===== config.mk =====
export PLATFORM = ihp-sg13g2
export DESIGN_NAME = gnr_attractor_ctrl
export DESIGN_NICKNAME = d
export VERILOG_FILES = /design/src/rtl/gnr_attractor_ctrl.sv
export SDC_FILE = /design/constraint.sdc
export NUM_CORES = 1
export LEC_CHECK = 0
export BUFFER_PORTS_ARGS = -buffer_cell sg13g2_buf_2
export CORE_MARGIN = 30
export CORE_UTILIZATION = 49
export DETAILED_ROUTE_END_ITERATION = 8
export PLACE_DENSITY = 0.78
export SLEW_MARGIN = 15
export SYNTH_ARGS = -nofsm -noshare
export SYNTH_HDL_FRONTEND = slang
export SYNTH_SLANG_ARGS = --single-unit
export TNS_END_PERCENT = 30

===== constraint.sdc =====
create_clock -name clk -period 1.3 [get_ports clk]
set_input_delay 0.195 -clock clk [delete_from_list [all_inputs] [get_ports clk]]
set_output_delay 0.195 -clock clk [all_outputs]
set_load 0.01 [all_outputs]

===== src/rtl/gnr_attractor_ctrl.sv =====
// Sequencing controller for the GNR node array. It loads the nodes, runs Floyd
// cycle detection with tortoise (s0) and hare (s1) step enables, then freezes
// the tortoise and counts hare steps to measure the attractor period.
// Optional build macro GNR_ATTRACTOR_CAPTURE_EN adds the attractor_state output.
module gnr_attractor_ctrl #(
  parameter int unsigned N_NODES   = 8,
  parameter int unsigned CNT_W     = 16,
  parameter int unsigned MAX_STEPS = 16'hFFFF
) (
  input  logic               clk,
  input  logic               rst,
  input  logic               start,
  input  logic [N_NODES-1:0] init_vec,
  input  logic [N_NODES-1:0] s0_vec,
  input  logic [N_NODES-1:0] s1_vec,
  output logic               reset_nos,
  output logic [N_NODES-1:0] init_state,
  output logic               start_s0,
  output logic               start_s1,
  output logic               busy,
  output logic               done,
  output logic               found,
  output logic               timeout,
  output logic [CNT_W-1:0]   steps,
`ifdef GNR_ATTRACTOR_CAPTURE_EN
  output logic [CNT_W-1:0]   period,
  output logic [N_NODES-1:0] attractor_state
`else
  output logic [CNT_W-1:0]   period
`endif
);

  typedef enum logic [2:0] {
    StIdle,
    StInit,
    StSearch,
    StMeasure,
    StDone
  } state_e;

  localparam logic [CNT_W-1:0] MaxCnt = CNT_W'(MAX_STEPS);
  localparam logic [CNT_W-1:0] CntOne = CNT_W'(1);

  state_e             r_state, w_state_next;
  logic [CNT_W-1:0]   r_steps, w_steps_next;
  logic [CNT_W-1:0]   r_period, w_period_next;
  logic               r_found, w_found_next;
  logic               r_timeout, w_timeout_next;
  logic [N_NODES-1:0] r_init, w_init_next;
  logic [N_NODES-1:0] r_ref, w_ref_next;
  logic               w_match;
  logic               w_pmatch;
  logic               w_accept;
  logic               w_capture;

  // Hare caught tortoise; steps==0 excluded since both still hold init_vec.
  assign w_match  = (s0_vec == s1_vec) && (r_steps != '0);
  // Hare back at the reference point after at least one step.
  assign w_pmatch = (s1_vec == r_ref) && (r_period != '0);

  // Next-state, counters and combinational node strobes.
  always_comb begin
    w_state_next   = r_state;
    w_steps_next   = r_steps;
    w_period_next  = r_period;
    w_found_next   = r_found;
    w_timeout_next = r_timeout;
    w_init_next    = r_init;
    w_ref_next     = r_ref;
    w_accept       = 1'b0;
    w_capture      = 1'b0;
    reset_nos      = 1'b0;
    start_s0       = 1'b0;
    start_s1       = 1'b0;
    unique case (r_state)
      StIdle: begin
        if (start) begin
          w_accept       = 1'b1;
          w_init_next    = init_vec;
          w_steps_next   = '0;
          w_period_next  = '0;
          w_found_next   = 1'b0;
          w_timeout_next = 1'b0;
          w_state_next   = StInit;
        end
      end
      StInit: begin
        reset_nos    = 1'b1;
        w_state_next = StSearch;
      end
      StSearch: begin
        if (w_match) begin
          w_capture     = 1'b1;
          w_ref_next    = s0_vec;
          w_period_next = '0;
          w_state_next  = StMeasure;
        end else if (r_steps == MaxCnt) begin
          w_timeout_next = 1'b1;
          w_state_next   = StDone;
        end else begin
          start_s0     = 1'b1;
          start_s1     = 1'b1;
          w_steps_next = r_steps + CntOne;
        end
      end
      StMeasure: begin
        if (w_pmatch) begin
          w_found_next = 1'b1;
          w_state_next = StDone;
        end else if (r_period == MaxCnt) begin
          w_timeout_next = 1'b1;
          w_state_next   = StDone;
        end else begin
          start_s1      = 1'b1;
          w_period_next = r_period + CntOne;
        end
      end
      StDone: begin
        w_state_next = StIdle;
      end
      default: begin
        w_state_next = StIdle;
      end
    endcase
  end

  // State, counters, result flags and latched init/reference vectors.
  always_ff @(posedge clk or negedge rst) begin
    if (!rst) begin
      r_state   <= StIdle;
      r_steps   <= '0;
      r_period  <= '0;
      r_found   <= 1'b0;
      r_timeout <= 1'b0;
      r_init    <= '0;
      r_ref     <= '0;
    end else begin
      r_state   <= w_state_next;
      r_steps   <= w_steps_next;
      r_period  <= w_period_next;
      r_found   <= w_found_next;
      r_timeout <= w_timeout_next;
      r_init    <= w_init_next;
      r_ref     <= w_ref_next;
    end
  end

`ifdef GNR_ATTRACTOR_CAPTURE_EN
  logic [N_NODES-1:0] r_attr;

  // Snapshot of the detected attractor point, cleared on each new run.
  always_ff @(posedge clk or negedge rst) begin
    if (!rst) begin
      r_attr <= '0;
    end else if (w_accept) begin
      r_attr <= '0;
    end else if (w_capture) begin
      r_attr <= s0_vec;
    end
  end

  assign attractor_state = r_attr;
`else
  logic w_unused;
  assign w_unused = w_accept ^ w_capture;
`endif

  assign busy       = (r_state == StInit) || (r_state == StSearch) || (r_state == StMeasure);
  assign done       = (r_state == StDone);
  assign found      = r_found;
  assign timeout    = r_timeout;
  assign steps      = r_steps;
  assign period     = r_period;
  assign init_state = r_init;

endmodule


==> flow_summary.ini <==
[min_path]
holdCritStartpoint = init_vec[4]
whs_path_depth = 2
whs_endpoint = init_state[4]$_DFFE_PN0P_
hold_class = in2reg

[worst_setup_path]
path_cells = buf_2 > nand4_1 > nor4_2 > a21oi_1 > and2_2 > nand2b_2 > buf_8
crit_path_max_incr_delay_ns = 0.20
worstSetupEndpointType = primary output
crit_path_max_fanout = 6
r2r-end = steps[4]$_DFFE_PN0P_
rrSetupSlack_ns = -0.21
cp_num_buf_inv = 2
worstPathArrival_ns = 1.34
reg2reg_depth = 13
crit_type = reg2out
required_ns = 1.11
crit-reg2reg-launch = steps[5]$_DFFE_PN0P_
worst_path_dominant_cell_family = simple AND/OR/NAND/NOR gates
cpMaxStageDelayCell = dfrbpq_1
critPathLaunchType = flop

[status]
status = complete, but fails checks
violations = negative setup slack

[power_and_ir_drop]
irDropWorstVdd_mv = 8.90
powerDensity_nw_per_um2 = 728
p_leak_nw = 247

[timing]
fin_crit_ns = 1.54
tns_ns = -6.08
drv_slew = 0
finalCritPeriodShare_pct = 118
setup_viol = 46
final-hold-violation-count = 0
timing.fmax_ghz = 0.650
rsz0062_at_grt = yes
maxSlewHeadroom_pct = 90.1
setup_slack_ns = -0.239
drv_fanout = 0
finClkSkew_ns = 0.0113
tightest_slew_ns = 0.247

[logic_synthesis]
netlist_top_cells_area = dfrbpq_1 50%, mux2_1 6.3%, o21ai_1 4.7%, nor2_1 4.6%, nand3_1 3.5%
seq_area_frac_synth_pct = 49.8
synth_warnings = 1
syn_inst = 306
netlist_area_um2 = 5210
synth_cell_types = 34
ys_ff_latch = 53
syn_area_per_cell_um2 = 17.0
syn-num-nets = 333
yosysTopAreaCellShare_pct = 49.8
synth_largest_area_cell = dfrbpq_1

[clock_tree]
hold_buffers = 0
path_clk_slew_ns = 0.05
clockBufferDepth = 2
root_buffer = buf_4
clock-sinks = 53
cts_buffers = 9
cts_htree_levels = 3
cts_tree = done
clk_latency_ns = 0.24

[drt]
metal2Wirelength_um = 7290
routed_wl_um = 14800
ant_nets = 0
wire_per_inst_um = 27.8
routed_via_density = 6.09
dr.pass1.iters = 4
drc = 0
wl_metal4_um = 1030
wl_metal3_um = 6460
dr.max_layer_used = Metal4
drt_iter0_drc = 266
num_vias = 3240

[finish]
layout_commonest_cell = buf_2
antennaDiodeCount = 0
fillers = 438
drive_gt1_share_pct = 33.8
syn2layout_area_growth_pct = 45.6
design_area_um2 = 7580
mostFrequentLayoutCells = 101 x buf_2, 99 x buf_1, 36 x dfrbpq_1, 27 x o21ai_1, 26 x nor2_1
nets = 558
final_util_pct = 72.3

[run]
maxCapViolations = 0

[floorplanning]
die-area_um2 = 26600
num_rows = 27
core_area_um2 = 10500
taps = 0
io_pins = 74
die_y_um = 163
die_x_um = 163
start_util_pct = 49.7

[global_route]
grtUsageTotal_pct = 7.02
grt_pass1_wl_um = 20900
grt_max_degree = 9
grt_pass1_vias = 3118
antenna_found_initial = 0
grt_overflow = 0

[placed_design]
place.gp.congestion = 0.525
port_buffers = 73
placed_area_um2 = 6580
post-dp-hpwl_um = 10300
-- cells by family after synthesis --
family                 share of synthesized area, %
buffers and inverters                          3.24
multiplexers                                   6.27
flip-flops                                     49.8
XOR/XNOR                                       5.02
AO/OA/AOI/OAI                                  10.8
AND/OR/NAND/NOR                                24.8
-- layout make-up --
| type | instances | area, um^2 | area share, % |
|---|---|---|---|
| inverter | 15 | 87.1 | 1.15 |
| clock buffer | 9 | 131 | 1.72 |
| multi-input combinational | 230 | 2580 | 34.0 |
| timing repair buffer | 222 | 2140 | 28.3 |
| sequential | 53 | 2630 | 34.6 |
| clock inverter | 3 | 16.3 | 0.215 |
-- cell usage after synthesis --
cell,n
and3_1,2
nand3b_1,2
nand2b_2,1
nand2_2,1
nor2_2,2
a21o_1,4
inv_4,1
nand2b_1,6
nor2b_1,6
xor2_1,8
xnor2_1,10
mux2_1,18
nand2_1,11
o21ai_1,27
nor3_2,1
dfrbpq_1,53
nor3_1,6
a221oi_1,1
or2_1,3
buf_1,4
and4_1,3
buf_2,1
nor4_1,12
a22oi_1,6
nand3_1,20
nor2_1,33
buf_4,3
inv_1,14
nor4_2,3
and2_1,10
and4_2,1
a21oi_1,19
a21oi_2,1
nand4_1,13
-- metal layers --
| layer | global-route usage, % | up-vias |
|---|---|---|
| Metal5 | 0 | - |
| Metal1 | - | 1594 |
| Metal2 | 17.6 | 1479 |
| Metal3 | 11.0 | 167 |
| Metal4 | 0.256 | 0 |
-- how the worst max path moves through the flow --
stage	start	to	slack [ns]	cells after the start
after floorplan	period[0]$_DFFE_PN0P_	period[1]$_DFFE_PN0P_	-0.002	7
after global placement	s1_vec[4]	period[11]$_DFFE_PN0P_	-0.14	8
after detailed placement	s1_vec[4]	period[14]$_DFFE_PN0P_	-0.16	8
after CTS	steps[2]$_DFFE_PN0P_	start_s1	-0.18	7
after global routing	period[10]$_DFFE_PN0P_	start_s1	-0.36	7
final	steps[9]$_DFFE_PN0P_	start_s1	-0.24	7
-- worst reg2reg max path: cells and delay by family (launching register included) --
kind                   cells  stage delay, ns
AOI/OAI and AO/OA          1            0.08
buffers and inverters      7            0.62
DFF                        1            0.20
and+or+nand+nor            5            0.51
-- power by group --
part           switching (mW)  internal [mW]  total, mW
clock                   0.350          0.263      0.613
combinational            1.05           1.09       2.13
sequential              0.135           2.64       2.77
-- stage by stage --
step                hold slack [ns]  std cells  power [mW]  setup slack, ns
finish                        0.155        532        5.52           -0.239
global route                  0.130        532        5.77           -0.364
CTS                           0.138        515        5.38           -0.185
detailed placement            0.277        468        4.46           -0.165
global placement              0.277        468        4.42           -0.144
floorplan                     0.287        306        3.65         -0.00178
-- repair_timing --
item | in CTS | in global routing
setup buffers | 55 | 25
resized for setup | 69 | 20
pin swaps | 37 | 27
setup endpoints to repair | 44 | 46
-- registers in the layout (all words and copies together), names as in the netlist --
name and flops:
period 16, r_state 3, r_ref 8, init_state 8
found 1, steps 16, timeout 1
Note: power is estimated with default switching activity, not from simulation.
